===== config.mk =====
export PLATFORM = asap7
export DESIGN_NAME = fir_share_arb
export DESIGN_NICKNAME = d
export VERILOG_FILES = /design/src/rtl/fir_pkg.sv /design/src/rtl/fir_share_arb_core.sv /design/src/rtl/fir_share_arb.sv
export SDC_FILE = /design/constraint.sdc
export NUM_CORES = 1
export LEC_CHECK = 0
export BUFFER_PORTS_ARGS = -buffer_cell BUFx2_ASAP7_75t_R
export CAP_MARGIN = 20
export CORE_ASPECT_RATIO = 1.1
export CORE_MARGIN = 3
export CORE_UTILIZATION = 55
export CORNER = TC
export CTS_BUF_LIST = BUFx4_ASAP7_75t_R BUFx8_ASAP7_75t_R
export DETAILED_ROUTE_END_ITERATION = 8
export PLACE_DENSITY = 0.83
export SLEW_MARGIN = 20
export SYNTH_ARGS = -nofsm -noshare
export SYNTH_HDL_FRONTEND = slang
export SYNTH_SLANG_ARGS = --single-unit

===== constraint.sdc =====
# times in ps, capacitances in fF
create_clock -name i_clk -period 880 [get_ports i_clk]
set_input_delay 88 -clock i_clk [delete_from_list [all_inputs] [get_ports i_clk]]
set_output_delay 88 -clock i_clk [all_outputs]
set_load 5 [all_outputs]

===== src/rtl/fir_pkg.sv =====
// fir_pkg: shared types, FSM states and coefficients for the time-shared
// FIR arbiter (fir_share_arb) and its filter core (FIR_Filter_Core).
package fir_pkg;

    typedef enum logic [2:0] {
        ST_IDLE,
        ST_CLR0,
        ST_CLR1,
        ST_FEED,
        ST_CAP,
        ST_RESP
    } fir_state_e;

    typedef logic [2:0]  fir_sample_t;
    typedef logic [11:0] fir_result_t;

    localparam int unsigned FIR_TAPS   = 3;
    localparam int unsigned FIR_MAX_CH = 4;

    localparam fir_result_t FIR_C0 = 12'd50;
    localparam fir_result_t FIR_C1 = 12'd31;
    localparam fir_result_t FIR_C2 = 12'd63;

    // Largest result is 144 * 7 = 1008, so the 12-bit sum never wraps.
    function automatic fir_result_t fir_mac(input fir_sample_t x0,
                                            input fir_sample_t x1,
                                            input fir_sample_t x2);
        return FIR_C0 * fir_result_t'(x0)
             + FIR_C1 * fir_result_t'(x1)
             + FIR_C2 * fir_result_t'(x2);
    endfunction

endpackage


===== src/rtl/fir_share_arb_core.sv =====
// FIR_Filter_Core: 3-tap FIR, y = 50*x[n] + 31*x[n-1] + 63*x[n-2],
// with a registered output one cycle after Xin is presented.
module FIR_Filter_Core
    import fir_pkg::*;
(
    input  logic        i_clk,
    input  logic        i_rst_n,
    input  fir_sample_t Xin,
    output fir_result_t Yout
);

    fir_sample_t tap1;
    fir_sample_t tap2;

    // Registered MAC over the current input and the two delayed taps
    always_ff @(posedge i_clk or negedge i_rst_n) begin
        if (!i_rst_n) begin
            tap1 <= '0;
            tap2 <= '0;
            Yout <= '0;
        end else begin
            Yout <= fir_mac(Xin, tap1, tap2);
            tap1 <= Xin;
            tap2 <= tap1;
        end
    end

endmodule


===== src/rtl/fir_share_arb.sv =====
// fir_share_arb: shares one FIR_Filter_Core across NCH requester channels.
// Each channel keeps a private 3-sample history; a job clears the core taps,
// replays the channel's valid history oldest first, captures the result and
// holds it until accepted.
// Build option: define FIR_ARB_FIXED_PRIO_EN for fixed priority (channel 0
// highest) instead of the default round-robin arbitration.
module fir_share_arb
    import fir_pkg::*;
#(
    parameter int unsigned NCH = 2
)(
    input  logic                i_clk,
    input  logic                i_rst_n,
    input  logic [NCH-1:0]      i_vld,
    input  logic [NCH-1:0][2:0] i_x,
    output logic [NCH-1:0]      o_rdy,
    output logic [11:0]         o_y,
    output logic [1:0]          o_y_ch,
    output logic                o_y_vld,
    input  logic                i_y_rdy,
    output logic                o_err
);

    fir_state_e            state;
    fir_sample_t           hist [FIR_MAX_CH][FIR_TAPS];
    logic [FIR_TAPS-1:0]   hvld [FIR_MAX_CH];
    logic [1:0]            gnt_ch;
    logic [1:0]            feed_idx;
`ifndef FIR_ARB_FIXED_PRIO_EN
    logic [1:0]            rr_ptr;
`endif

    logic [FIR_MAX_CH-1:0] vld_pad;
    fir_sample_t           x_pad [FIR_MAX_CH];
    logic                  gnt_found;
    logic [1:0]            gnt_next;
    logic [NCH-1:0]        rdy_next;
    fir_sample_t           core_x;
    fir_result_t           core_y;

    // Widen the channel inputs to the fixed slot count so 2-bit indices fit
    always_comb begin
        vld_pad = '0;
        for (int unsigned c = 0; c < FIR_MAX_CH; c++) begin
            x_pad[c] = '0;
        end
        for (int unsigned c = 0; c < NCH; c++) begin
            vld_pad[c] = i_vld[c];
            x_pad[c]   = i_x[c];
        end
    end

    // Choose the next channel to grant among those presenting a sample
    always_comb begin
`ifndef FIR_ARB_FIXED_PRIO_EN
        int unsigned slot;
        slot      = 0;
`endif
        gnt_found = 1'b0;
        gnt_next  = '0;
`ifdef FIR_ARB_FIXED_PRIO_EN
        for (int unsigned i = 0; i < NCH; i++) begin
            if (!gnt_found && vld_pad[2'(i)]) begin
                gnt_found = 1'b1;
                gnt_next  = 2'(i);
            end
        end
`else
        for (int unsigned i = 0; i < NCH; i++) begin
            slot = 32'(rr_ptr) + i;
            if (slot >= NCH) begin
                slot = slot - NCH;
            end
            if (!gnt_found && vld_pad[2'(slot)]) begin
                gnt_found = 1'b1;
                gnt_next  = 2'(slot);
            end
        end
`endif
        rdy_next = '0;
        for (int unsigned c = 0; c < NCH; c++) begin
            rdy_next[c] = (2'(c) == gnt_next);
        end
    end

    // Core input is the selected history entry during FEED, zero otherwise
    always_comb begin
        core_x = '0;
        if (state == ST_FEED) begin
            core_x = hist[gnt_ch][feed_idx];
        end
    end

    FIR_Filter_Core u_core (
        .i_clk   (i_clk),
        .i_rst_n (i_rst_n),
        .Xin     (core_x),
        .Yout    (core_y)
    );

    // Arbitration, per-channel history and job sequencing
    always_ff @(posedge i_clk or negedge i_rst_n) begin
        if (!i_rst_n) begin
            state    <= ST_IDLE;
            gnt_ch   <= '0;
            feed_idx <= '0;
`ifndef FIR_ARB_FIXED_PRIO_EN
            rr_ptr   <= '0;
`endif
            o_rdy    <= '0;
            o_y      <= '0;
            o_y_ch   <= '0;
            o_y_vld  <= 1'b0;
            o_err    <= 1'b0;
            for (int unsigned c = 0; c < FIR_MAX_CH; c++) begin
                hvld[c] <= '0;
                for (int unsigned t = 0; t < FIR_TAPS; t++) begin
                    hist[c][t] <= '0;
                end
            end
        end else begin
            o_rdy <= '0;
            o_err <= 1'b0;
            case (state)
                ST_IDLE: begin
                    // Grant edge raises o_rdy; the sample transfers on the
                    // following edge while o_rdy is high. o_err flags a zero
                    // sample, which is consumed without touching history.
                    if (o_rdy != '0) begin
                        if (!o_err) begin
                            hist[gnt_ch][0] <= x_pad[gnt_ch];
                            hist[gnt_ch][1] <= hist[gnt_ch][0];
                            hist[gnt_ch][2] <= hist[gnt_ch][1];
                            hvld[gnt_ch]    <= {hvld[gnt_ch][1:0], 1'b1};
                            state           <= ST_CLR0;
                        end
                    end else if (gnt_found) begin
                        o_rdy  <= rdy_next;
                        gnt_ch <= gnt_next;
                        o_err  <= (x_pad[gnt_next] == '0);
`ifndef FIR_ARB_FIXED_PRIO_EN
                        rr_ptr <= (32'(gnt_next) + 32'd1 >= NCH) ? 2'd0 : gnt_next + 2'd1;
`endif
                    end
                end
                ST_CLR0: begin
                    state <= ST_CLR1;
                end
                ST_CLR1: begin
                    // Valid entries are contiguous from the newest, so the
                    // oldest valid index is the count of valid bits minus one.
                    feed_idx <= 2'({1'b0, hvld[gnt_ch][0]} + {1'b0, hvld[gnt_ch][1]}
                                 + {1'b0, hvld[gnt_ch][2]} - 2'd1);
                    state    <= ST_FEED;
                end
                ST_FEED: begin
                    if (feed_idx == '0) begin
                        state <= ST_CAP;
                    end else begin
                        feed_idx <= feed_idx - 2'd1;
                    end
                end
                ST_CAP: begin
                    o_y     <= core_y;
                    o_y_ch  <= gnt_ch;
                    o_y_vld <= 1'b1;
                    state   <= ST_RESP;
                end
                ST_RESP: begin
                    if (i_y_rdy) begin
                        o_y_vld <= 1'b0;
                        state   <= ST_IDLE;
                    end
                end
                default: begin
                    state <= ST_IDLE;
                end
            endcase
        end
    end

endmodule


### Word level (Yosys, flattened, before mapping)

Cells that the tools add are included.

| storage, ports and cells | value |
|---|---|
| latch bits | 0 |
| register bits after elaboration | 93 |
| input bits | 11 |
| bits in writable memories | 0 |
| word-level logic and storage cells | 136 |
| memory bits (read-only) | 0 |
| memories kept | 0 |

| cells by class | value |
|---|---|
| magnitude comparators | 9 |
| mux-type cells | 54 |
| reduce and logical (&&, ||, !) cells | 15 |
| equality and inequality tests | 11 |
| shift operators | 0 |
| divide/modulo/power cells | 0 |
| bitwise operators | 5 |
| add/sub/neg operators | 11 |
| $mul | 3 |

Operators with widths:

| operator | count |
|---|---|
| bitwise mux 36 bit | 3 |
| demux 9 bit (select 2 bit) | 3 |
| 2-to-1 mux 3 bit | 15 |
| 2-to-1 mux 9 bit | 3 |
| binary-select mux 3 bit (select 2 bit) | 4 |
| binary-select mux 9 bit (select 2 bit) | 1 |
| 2-to-1 mux 2 bit | 9 |
| one-hot mux 3 bit (6 select lines) | 1 |
| multiplier 5 x 3 -> 8 bit (first input constant) | 2 |
| adder 12 x 9 -> 12 bit | 1 |
| bitwise mux 12 bit | 1 |
| adder 9 x 8 -> 10 bit | 1 |
| greater-or-equal comparator 3 bit (second input constant) | 3 |
| multiplier 6 x 3 -> 9 bit (first input constant) | 1 |
| NOT 2 -> 3 bit | 3 |
| 2-to-1 mux 1 bit | 8 |
| != test 2 bit (second input constant) | 4 |
| adder 2 x 1 -> 3 bit (second input constant) | 2 |
| demux 3 bit (select 2 bit) | 1 |
| == test 3 x 2 -> 1 bit (second input constant) | 2 |
| == test 3 bit (second input constant) | 2 |
| greater-or-equal comparator 3 x 2 -> 1 bit (second input constant) | 2 |
| zero test 3 bit | 2 |
| less-than comparator 2 x 3 -> 1 bit (second input constant) | 2 |
| other kinds (22) | 32 |

### Logic depth before layout (Yosys ltp)

Gate-level depths: netlist (run 1).

| logic depth | value |
|---|---|
| depth after elaboration | 16 |
| mapped depth | 20 |
| mapped depth without buffers | 19 |

### Modules after synthesis

A second synthesis (run 1) with hierarchy kept.

| unflattened totals | value |
|---|---|
| cell total of the unflattened synthesis | 400 |
| area total of the unflattened synthesis | 56.804 um^2 |

By module, submodules not included:

| module | cells each | area an instance (um^2) | times used |
|---|---|---|---|
| fir_share_arb | 256 | 36.435 | 1 |
| FIR_Filter_Core | 144 | 20.368 | 1 |

### Worst setup path before layout (run 1)

OpenSTA, ideal clock, no wires.

| timing | value |
|---|---|
| kind | register to register |
| start point | register gnt_ch[0] |
| end point | register u_core.Yout[8] |
| data arrival time | 642.1 ps |
| path buffers | 1 |
| data required time | 861.1 ps |
| cell stages (with the launch flop) | 19 |
| clock period less this slack | 661.0 ps |
| slack | 219.0 ps |
| cell sequence | DFFASRHQNx1 -> BUFx2 -> NOR2x1 -> AO21x1 -> AO221x1 -> AND2x2 -> XNOR2x2 -> OR3x1 -> FAx1 -> XNOR2x2 -> FAx1 -> FAx1 -> OR5x1 -> AND4x1 -> AND3x1 -> MAJx2 -> INVx1 -> FAx1 -> XOR2x2 |

| on the way | value |
|---|---|
| word-level cells in the longest chain between the ends | 11 |

Ends and longest elaborated chain:

| what | line | text |
|---|---|---|
| start: declaration | fir_share_arb.sv:27 | `logic [1:0] gnt_ch;` |
| start signal: assignment | fir_share_arb.sv:139 | `gnt_ch <= gnt_next;` |
| NOT 2 -> 3 bit (implied by the code) | fir_share_arb.sv:90 | `core_x = hist[gnt_ch][feed_idx];` |
| binary-select mux 9 bit (select 2 bit) | fir_share_arb.sv:90 |  |
| 2-to-1 mux 9 bit (2 in series) | - |  |
| binary-select mux 3 bit (select 2 bit) | fir_share_arb.sv:90 |  |
| 2-to-1 mux 3 bit (implied by the code) (2 in series) | fir_share_arb.sv:90 |  |
| 2-to-1 mux 3 bit | fir_share_arb.sv:89 | `if (state == ST_FEED) begin` |
| named net core_x[1] | fir_share_arb.sv:38 | `fir_sample_t core_x;` |
| multiplier 5 x 3 -> 8 bit | fir_pkg.sv:28 | `return FIR_C0 * fir_result_t'(x0)` |
| adder 9 x 8 -> 10 bit | fir_pkg.sv:29 | `+ FIR_C1 * fir_result_t'(x1)` |
| adder 12 x 9 -> 12 bit | fir_pkg.sv:30 | `+ FIR_C2 * fir_result_t'(x2);` |
| end signal: assignment | fir_share_arb_core.sv:22 | `Yout <= fir_mac(Xin, tap1, tap2);` |
| end: declaration | fir_share_arb_core.sv:9 | `output fir_result_t Yout` |

The timed path passes the listed nets, and every way through them passes these cells. The select of a mux whose other input is x is not followed.
A chain may end at the register's enable or synchronous reset.

### Worst setup path after layout (run 1)

| timing | value |
|---|---|
| start point | register gnt_ch[0] |
| end point | register u_core.Yout[8] |

| on the way | value |
|---|---|
| word-level cells in the longest chain between the ends | 11 |

Ends and longest elaborated chain:

| what | line |
|---|---|
| NOT 2 -> 3 bit (implied by the code) | fir_share_arb.sv:90 |
| binary-select mux 9 bit (select 2 bit) | fir_share_arb.sv:90 |
| 2-to-1 mux 9 bit (2 in series) | - |
| binary-select mux 3 bit (select 2 bit) | fir_share_arb.sv:90 |
| 2-to-1 mux 3 bit (implied by the code) (2 in series) | fir_share_arb.sv:90 |
| 2-to-1 mux 3 bit | fir_share_arb.sv:89 |
| multiplier 5 x 3 -> 8 bit | fir_pkg.sv:28 |
| adder 9 x 8 -> 10 bit | fir_pkg.sv:29 |
| adder 12 x 9 -> 12 bit | fir_pkg.sv:30 |

No other way between the ends. The select of a mux whose other input is x is not followed.

==> results.tsv, run 1 <==
metric	value	unit
status	finished clean	
reg-to-reg setup timing slack	130	ps
die height	16.7	µm
global-route M3 utilization	9.11	%
GRT busiest layer	M2	
Buffers on Ports	25	
Syn Std Cell Area	57.8	µm²
delay-heaviest family, CP	adder cells	
hold_buf cts	0	
wl on M2	366	µm
CP Capture Type	flop	
Clock Latency Late Sink	63	ps
grt M4 use	1.38	%
WL/cell	1.73	µm
setup bufs post-CTS	0	
CP max stage delay	118	ps
Initial DRT Pass Iterations	4	
PwrDens	9400	nW/µm²
hold path depth	2	
Critical path origin	gnt_ch[0]	
M2 usage	10.6	%
Slowest cell on crit path	DFFASRHQNx1	
CP Class	reg -> reg	
maxcap violations	0	
Max Clock Freq	1330	MHz
Placement Cell Area	63.0	µm²
r2r startpoint	gnt_ch[0]	
R2R cell count	17	
starting density of the core	57.9	%
worst path required time	926	ps
Rows	38	
Die ar.	264	µm²
area grow syn2layout	11.9	%
Max transition margin	28.6	%
Synth Warn #	1	
fin crit share	85.3	%
RSZ-0062 raised after global routing	no	
largest net degree at the start of global routing	63	
CTS Sinks	62	
final setup vio count	0	
post-DP HPWL	763	µm
Hold Path Sink	o_rdy[1]	
Clock Skew	4.40	ps
Max rail drop VDD	2.91	mV
gr usage total	4.66	%
crit-path cells	BUFx3 -> NAND2x1 -> OA21x2 -> AO32x1 -> OA21x2 -> XNOR2x2 -> FAx1 -> XNOR2x2 -> FAx1 -> FAx1 -> OR5x1 -> AND4x1 -> AND3x1 -> MAJx2 -> INVx1 -> FAx1 -> XOR2x2	
Critical R2R Capture	u_core.Yout[8]	
crit path max fanout	17	
Placer Congestion	0.553	
H-tree Lvls	3	
Die X	15.8	µm
vias in the first global route	3480	
clk slew on worst S/H paths	22	ps
Yosys top cell by area	DFFASRHQNx1	
Longest Clk Path Bufs	2	
CTS tree	done	
crit path DAT	796	ps
final design utilization	64.8	%
total grt overflow	0	
worst path buffer plus inverter count	2	
vias post-DR	3850	
min-delay src	i_vld[0]	
Area contributors post-synth	DFFASRHQNx1, OA21x2, XNOR2x2, NAND2x1, AO21x1	
Synth Area per Inst	0.137	µm²
Levels on crit path	17	
Fill cells	524	
DRT iter0 DRCs	95	
Num CTS Buffers	9	
final hold violation count	0	
PostCTS Resize Cnt	0	
Hold WC Path Type	in -> reg	
register area share after synthesis	40.7	%
first-pass GRT wire length	1650	µm
I/O pin total	29	
Gate Count Post-Synth	422	
min Tclk post-route	750	ps
ANT cells	0	
synth unique cells	39	
routed wire length	1010	µm
Core Area	99.7	µm²
clock root cell	BUFx4	
# DRC	0	
leak pwr	44.1	nW
Worst Tran Pin Value	228	ps
Final Cell Area	64.6	µm²
max-slew violation count	0	
most frequent CP cell	FAx1	
share of layout cells above drive strength 1	29.7	%
Routed Antenna Nets	0	
M4 Wirelength	104	µm
top-area cell type share of the netlist area	40.7	%
Setup TNS Final	0	ps
M3 wire len	503	µm
via/cell ratio	6.63	
#FFs+latches synth	62	
Final Net Count	519	
Startpoint Class	flop	
==> where the power goes <==
group | switching, W | internal, W
clock | 0.0000304 | 0.0000295
sequential | 0.0000365 | 0.000134
combinational | 0.000191 | 0.000186
total | 0.000258 | 0.000350
==> worst register-to-register path, stage delays in order, from the launching register on <==
cell and delay (ps):
DFFASRHQNx1 118, BUFx3 57, NAND2x1 16, OA21x2 26, AO32x1 39, OA21x2 36, XNOR2x2 40, FAx1 79
XNOR2x2 52, FAx1 28, FAx1 49, OR5x1 57, AND4x1 20, AND3x1 18, MAJx2 29, INVx1 13
FAx1 20, XOR2x2 37
==> Yosys cell counts (all sizes together) <==
library cell  instances
OA211                 7
OR4                   2
OR5                   1
AO22                  1
INV                  63
TIELO                 1
AND4                  5
TIEHI                 1
AO32                  3
MAJ                   4
XNOR2                25
NOR2                 14
BUF                  24
OA22                  2
NAND2                39
AOI22                 1
OAI21                 6
NAND3                 1
OR2                   4
AO21                 38
AO31                  1
AND2                 14
OR3                  14
XOR2                  5
AOI221                2
NOR3                  1
OA21                 45
AND3                 17
OAI22                 1
DFFASRHQN            62
AOI211                1
AOI21                 6
AO221                 3
FA                    8
==> worst max-delay path by stage <==
stage                     end  slack, ps
4_1_cts        u_core.Yout[8]        134
2_1_floorplan  u_core.Yout[8]        219
6_report       u_core.Yout[8]        130
5_1_grt        u_core.Yout[8]        106
3_5_place_dp   u_core.Yout[8]        139
3_3_place_gp   u_core.Yout[8]        155
==> cell type report <==
| cell class | instances | area (µm²) | area share [%] |
|---|---|---|---|
| Clock buffer | 13 | 1.40 | 2.17 |
| Inverter | 63 | 2.77 | 4.29 |
| Sequential cell | 62 | 23.5 | 36.4 |
| Tie cell | 65 | 2.84 | 4.40 |
| Timing Repair Buffer | 28 | 2.08 | 3.23 |
| Multi-Input combinational cell | 271 | 29.6 | 45.7 |
| Clock inverter | 3 | 0.233 | 0.361 |
| Tap cell | 76 | 2.22 | 3.43 |
==> placed cells by master (no fill, tap or decap), drive strengths merged <==
cell type   n
AND2       14
AND4        5
BUF        41
AO21       38
OR2         4
DFFASRHQN  62
AOI22       1
AOI21       6
NOR2       14
AND3       17
OA22        2
OA211       7
AO22        1
FA          8
AOI211      1
XNOR2      25
AO32        3
MAJ         4
AO31        1
XOR2        5
NAND3       1
OR3        14
OA21       45
AO221       3
OAI21       6
TIEHI      62
OR4         2
OR5         1
TIELO       3
AOI221      2
NOR3        1
NAND2      39
OAI22       1
INV        66
==> state kept, by name, indices dropped and copies added, names as in the netlist, 2 cells and up <==
signal	flops
o_rdy	2
hvld	6
u_core.tap1	3
feed_idx	2
hist	18
u_core.Yout	10
o_y	10
state	3
u_core.tap2	3
==> through the flow <==
stage	total power (W)	setup slack (ps)	instances	hold WS (ps)
after floorplan	0.000513	219	485	56.1
after global placement	0.000542	155	565	57.5
after detailed placement	0.000548	139	565	58.4
after CTS	0.000608	134	581	37.4
after global routing	0.000631	106	581	35.8
final	0.000607	130	581	38.2
==> routing by layer <==
layer	up-vias	part of all wire (%)
M2	2125	36
M6	0	0
M7	-	0
M5	2	3.1
M4	35	10
M3	237	50
M1	1451	-
==> kinds of logic after synthesis <==
group                    synth area share [%]
AO/OA/AOI/OAI                            21.6
AND/OR/NAND/NOR                          17.4
buffers and inverters                    7.98
flip-flops                               40.7
XOR/XNOR                                 8.41
adder cells (fa/ha/maj)                  3.74
other                                   0.151
(Power assumes the default switching activity.)
==> inputs of run 2 (changes only) <==
--- a/config.mk
+++ b/config.mk
@@ -9,5 +9,5 @@
 export CAP_MARGIN = 20
 export CORE_ASPECT_RATIO = 1.1
-export CORE_MARGIN = 3
+export CORE_MARGIN = 2
 export CORE_UTILIZATION = 55
 export CORNER = TC
==> constraint.sdc (replaced) <==
# times in ps, capacitances in fF
create_clock -name i_clk -period 880 [get_ports i_clk]
set_input_delay 264 -clock i_clk [delete_from_list [all_inputs] [get_ports i_clk]]
set_output_delay 264 -clock i_clk [all_outputs]
set_load 5 [all_outputs]
==> run 2 against run 1 <==
Against the previous run: largest cell class unchanged; fmax down 1.7%; routed wire length down 6.5%; combinational power about the same.
==> results.tsv, run 2 (synthesis results as in run 1) <==
metric	value	unit	change
largest reg by FF count	hist		unchanged
hold_buf cts	0		unchanged
setup ws final	117	ps	was 130 ps
routed wire length	941	µm	was 1010 µm
R2R cell count	16		was 17
worst path required time	924	ps	was 926 ps
vias post-DR	3790		was 3850
Die X	13.8	µm	was 15.8 µm
Switching Fraction	42.3	%	was 42.4%
Psw	0.000254	W	was 0.000258 W
Clk pwr share	9.4	%	was 9.9%
RSZ-0062 raised after global routing	no		unchanged
WL/cell	1.62	µm	was 1.73 µm
I/O pin total	29		unchanged
Clock Skew	4.18	ps	was 4.40 ps
final hold violation count	0		unchanged
Max Clock Freq	1310	MHz	was 1330 MHz
Die ar.	203	µm²	was 264 µm²
crit path max fanout	19		was 17
setup bufs post-CTS	0		unchanged
hold path depth	1		was 2
share of layout cells above drive strength 1	29.6	%	was 29.7%
Rows	39		was 38
PostCTS Resize Cnt	0		unchanged
Core Area	102	µm²	was 99.7 µm²
Hold WC Path Type	reg -> reg		was in -> reg
max reg flops	18		unchanged
Routed Antenna Nets	0		unchanged
Placer Congestion	0.575		was 0.553
fin crit share	86.8	%	was 85.3%
M3 wire len	473	µm	was 503 µm
final setup vio count	0		unchanged
clock root cell	BUFx4		unchanged
internal power	0.000347	W	was 0.000350 W
Buffers on Ports	25		unchanged
die height	14.7	µm	was 16.7 µm
Max transition margin	41.4	%	was 28.6%
Worst Tran Pin Value	188	ps	was 228 ps
# DRC	0		unchanged
CP Capture Type	flop		unchanged
min Tclk post-route	763	ps	was 750 ps
final design utilization	63.4	%	was 64.8%
post-DP HPWL	721	µm	was 763 µm
Seq pwr share	28.3	%	was 28.0%
largest net degree at the start of global routing	63		unchanged
max-slew violation count	0		unchanged
Startpoint Class	flop		unchanged
reg-to-reg setup timing slack	117	ps	was 130 ps
starting density of the core	56.7	%	was 57.9%
DRT iter0 DRCs	139		was 95
Initial DRT Pass Iterations	4		unchanged
Clock Latency Late Sink	62	ps	was 63 ps
first-pass GRT wire length	1580	µm	was 1650 µm
CTS Sinks	62		unchanged
crit path DAT	808	ps	was 796 ps
commonest non-fill, non-tap cells in the layout	INVx1, DFFASRHQNx1, TIEHIx1		unchanged
via/cell ratio	6.51		was 6.63
highest metal used	M5		
total grt overflow	0		unchanged
Gate power share	62.3	%	was 62.1%
Final Hold Slack	58.3	ps	was 38.2 ps
Longest Clk Path Bufs	2		unchanged
status	finished clean		unchanged
clk slew on worst S/H paths	20	ps	was 22 ps
gr usage total	5.78	%	was 4.66%
H-tree Lvls	3		unchanged
leak pwr	43.9	nW	was 44.1 nW
Setup TNS Final	0	ps	unchanged
maxcap violations	0		unchanged
Max rail drop VDD	3.38	mV	was 2.91 mV
Final Non-Filler Cells	582		was 581
ANT cells	0		unchanged
CP Class	reg -> reg		unchanged
PwrDens	9320	nW/µm²	was 9400 nW/µm²
Final Net Count	518		was 519
dpl cells	566		was 565
CTS tree	done		unchanged
Num CTS Buffers	9		unchanged
biggest regs	hist x18, o_y x10, u_core.Yout x10		unchanged
DP Worst Slack	125	ps	was 139 ps
area grow syn2layout	11.7	%	was 11.9%
M4 Wirelength	87	µm	was 104 µm
vias in the first global route	3503		was 3480
wl on M2	352	µm	was 366 µm
-- run 2: cell types whose count changed in the layout (fill, tap and decap cells not counted) --
cell	before	now
BUFx4	12	11
BUFx3	3	2
INVx3	2	0
INVx2	1	4
-- run 2: per-stage QoR --
step	area, µm²	power (W)
after CTS	64.5	0.000602
final	64.5	0.000601
after global routing	64.5	0.000626
after floorplan	60.5	0.000513
after global placement	62.9	0.000540
after detailed placement	62.9	0.000546
-- run 2: area by class of cell --
type | count | area, µm²
tie | 65 | 2.84
multi-input combinational | 271 | 29.6
clock buffer | 12 | 1.30
fill | 510 | 37.3
clock inverter | 4 | 0.262
inverter | 63 | 2.77
timing repair buffer | 27 | 2.00
tap | 78 | 2.27
sequential | 62 | 23.5
-- run 2: critical path: stages, from the launching register on --
cell	delay [ps]
DFFASRHQNx1	119
INVx1	87
NAND2x1	27
AO32x1	41
OA21x2	36
XNOR2x2	40
FAx1	75
XNOR2x2	51
FAx1	28
FAx1	48
OR5x1	55
AND4x1	20
AND3x1	18
MAJx2	28
INVx1	13
FAx1	20
XOR2x2	38
-- run 2: path summary, 6_finish.rpt --
kind / end / start
max reg2reg: u_core.Yout[8] / gnt_ch[0]
max: u_core.Yout[8] / gnt_ch[0]
max in group asynchronous: u_core.tap2[1] / i_rst_n
min in group asynchronous: o_y_ch[0] / i_rst_n
min: hist[29] / hist[29]
min reg2reg: hist[29] / hist[29]
-- run 2: routing by layer --
layer / GRT usage (%) / vias to the layer above
M7: 0 / -
M6: 0 / 0
M5: 1.89 / 0
M4: 1.78 / 30
M3: 11.8 / 219
M2: 12.7 / 2091
M1: - / 1450
-- run 2: power groups by stage --
stage,sequential [W],combinational [W],clock (W)
floorplan,0.000155,0.000358,0
global placement,0.000172,0.000368,0
detailed placement,0.000172,0.000374,0
CTS,0.000170,0.000375,0.0000575
global route,0.000173,0.000392,0.0000606
finish,0.000170,0.000374,0.0000568
==> inputs of run 3 (changes only) <==
Settings changed: CAP_MARGIN 20 to not set, CORE_MARGIN 2 to not set, GPL_ROUTABILITY_DRIVEN set to 0.
==> run 3 against run 2 <==
Against the previous run: via count up 0.82%; non-clock buffer count up 2; hold slack worse by 0.95 ps; highest routed layer unchanged.
==> results.tsv, run 3 (synthesis results as in run 1) <==
metric	value	unit	change
Die ar.	150	µm²	was 203 µm²
crit-path cells	BUFx3 -> NAND2x1 -> OA21x2 -> AO32x1 -> OA21x2 -> XNOR2x2 -> FAx1 -> XNOR2x2 -> FAx1 -> FAx1 -> OR5x1 -> AND4x1 -> AND3x1 -> MAJx2 -> INVx1 -> FAx1 -> XOR2x2		was INVx1 -> NAND2x1 -> AO32x1 -> OA21x2 -> XNOR2x2 -> FAx1 -> XNOR2x2 -> FAx1 -> FAx1 -> OR5x1 -> AND4x1 -> AND3x1 -> MAJx2 -> INVx1 -> FAx1 -> XOR2x2
area grow syn2layout	13.0	%	was 11.7%
Setup TNS Final	0	ps	unchanged
dpl cells	568		was 566
r2r startpoint	gnt_ch[0]		unchanged
CP Class	reg -> reg		unchanged
routed wire length	903	µm	was 941 µm
largest reg by FF count	hist		unchanged
min Tclk post-route	750	ps	was 763 ps
gr usage total	7.87	%	was 5.78%
Rows	39		unchanged
most frequent CP cell	FAx1		unchanged
final hold violation count	0		unchanged
Final Cell Area	65.3	µm²	was 64.5 µm²
CP Capture Type	flop		unchanged
crit path max fanout	17		was 19
Placement Cell Area	63.6	µm²	was 62.9 µm²
post-DP HPWL	704	µm	was 721 µm
Clock Latency Late Sink	62	ps	about the same
max-slew violation count	0		unchanged
min-delay src	hist[30]		was hist[29]
RSZ-0062 raised after global routing	no		unchanged
total grt overflow	0		unchanged
via/cell ratio	6.54		was 6.51
Hold Path Sink	hist[30]		was hist[29]
crit path DAT	794	ps	was 808 ps
Max transition margin	42.3	%	was 41.4%
CTS tree	done		unchanged
Clock Skew	4.08	ps	was 4.18 ps
Final Net Count	520		was 518
leak pwr	45.1	nW	was 43.9 nW
commonest non-fill, non-tap cells in the layout	INVx1, DFFASRHQNx1, TIEHIx1		unchanged
PwrDens	9300	nW/µm²	was 9320 nW/µm²
PostCTS Resize Cnt	0		unchanged
Max rail drop VDD	3.30	mV	was 3.38 mV
clock root cell	BUFx4		unchanged
Slowest cell on crit path	DFFASRHQNx1		unchanged
I/O pin total	29		unchanged
Num CTS Buffers	9		unchanged
H-tree Lvls	3		unchanged
CP max stage delay	117	ps	was 119 ps
worst path required time	925	ps	was 924 ps
Buffers on Ports	25		unchanged
biggest regs	hist x18, o_y x10, u_core.Yout x10		unchanged
die height	12.7	µm	was 14.7 µm
vias post-DR	3821		was 3790
starting density of the core	56.4	%	was 56.7%
CTS Sinks	62		unchanged
Max Clock Freq	1330	MHz	was 1310 MHz
# DRC	0		unchanged
Final Non-Filler Cells	584		was 582
Critical R2R Capture	u_core.Yout[8]		unchanged
fin crit share	85.2	%	was 86.8%
largest net degree at the start of global routing	27		was 63
share of layout cells above drive strength 1	29.8	%	was 29.6%
max reg flops	18		unchanged
Routed Antenna Nets	0		unchanged
clk slew on worst S/H paths	22	ps	was 20 ps
R2R cell count	17		was 16
setup bufs post-CTS	0		unchanged
worst path buffer plus inverter count	2		unchanged
vias in the first global route	3440		was 3503
Hold WC Path Type	reg -> reg		unchanged
reg-to-reg setup timing slack	130	ps	was 117 ps
Worst Tran Pin Value	185	ps	was 188 ps
final setup vio count	0		unchanged
WL/cell	1.55	µm	was 1.62 µm
delay-heaviest family, CP	adder cells		unchanged
Startpoint Class	flop		unchanged
final design utilization	63.8	%	was 63.4%
hold_buf cts	0		unchanged
status	finished clean		unchanged
Initial DRT Pass Iterations	4		unchanged
first-pass GRT wire length	1550	µm	was 1580 µm
Longest Clk Path Bufs	2		unchanged
maxcap violations	0		unchanged
ANT cells	0		unchanged
DRT iter0 DRCs	84		was 139
Core Area	102	µm²	about the same
Die X	11.8	µm	was 13.8 µm
hold path depth	1		unchanged
-- run 3: cell types whose count changed in the layout (fill, tap and decap cells not counted), sizes merged --
| cell | previous run | this run |
|---|---|---|
| INV | 67 | 66 |
| BUF | 39 | 42 |
-- run 3: final cells by class --
| cell class | instances | area, µm² |
|---|---|---|
| clock inverter | 3 | 0.219 |
| tap | 78 | 2.27 |
| tie | 65 | 2.84 |
| timing repair buffer | 29 | 2.64 |
| inverter | 63 | 2.77 |
| clock buffer | 13 | 1.47 |
| multi-input combinational | 271 | 29.6 |
| sequential | 62 | 23.5 |
| fill | 505 | 37.1 |
-- run 3: worst max-delay path by stage --
stage / startpoint / depth (start not counted) / slack (ps) / endpoint
2_1_floorplan: gnt_ch[0] / 18 / 219 / u_core.Yout[8]
3_3_place_gp: gnt_ch[0] / 17 / 157 / u_core.Yout[8]
3_5_place_dp: gnt_ch[0] / 17 / 143 / u_core.Yout[8]
4_1_cts: gnt_ch[0] / 17 / 138 / u_core.Yout[8]
5_1_grt: gnt_ch[0] / 17 / 107 / u_core.Yout[8]
6_report: gnt_ch[0] / 17 / 130 / u_core.Yout[8]
-- run 3: power by group --
part	internal (W)	total [W]	switching (W)
Clock	0.0000311	0.0000607	0.0000297
Sequential	0.000134	0.000170	0.0000361
Combinational	0.000187	0.000376	0.000189
Total	0.000352	0.000607	0.000255
-- run 3: per-stage QoR --
stage               setup slack, ps  hold WS [ps]  power (W)
floorplan                       219          56.1   0.000513
global placement                157          57.6   0.000541
detailed placement              143          58.2   0.000548
CTS                             138          57.7   0.000608
global route                    107          59.0   0.000631
finish                          130          57.4   0.000607
-- run 3: layer usage --
| metal | global-route usage [%] | vias to the layer above | wire (µm) |
|---|---|---|---|
| M1 | - | 1454 | - |
| M4 | 2.96 | 32 | 95 |
| M5 | 2.41 | 0 | 28 |
| M6 | 0 | 0 | 0 |
| M7 | 0 | - | 0 |
| M3 | 15.6 | 244 | 454 |
| M2 | 17.8 | 2091 | 325 |
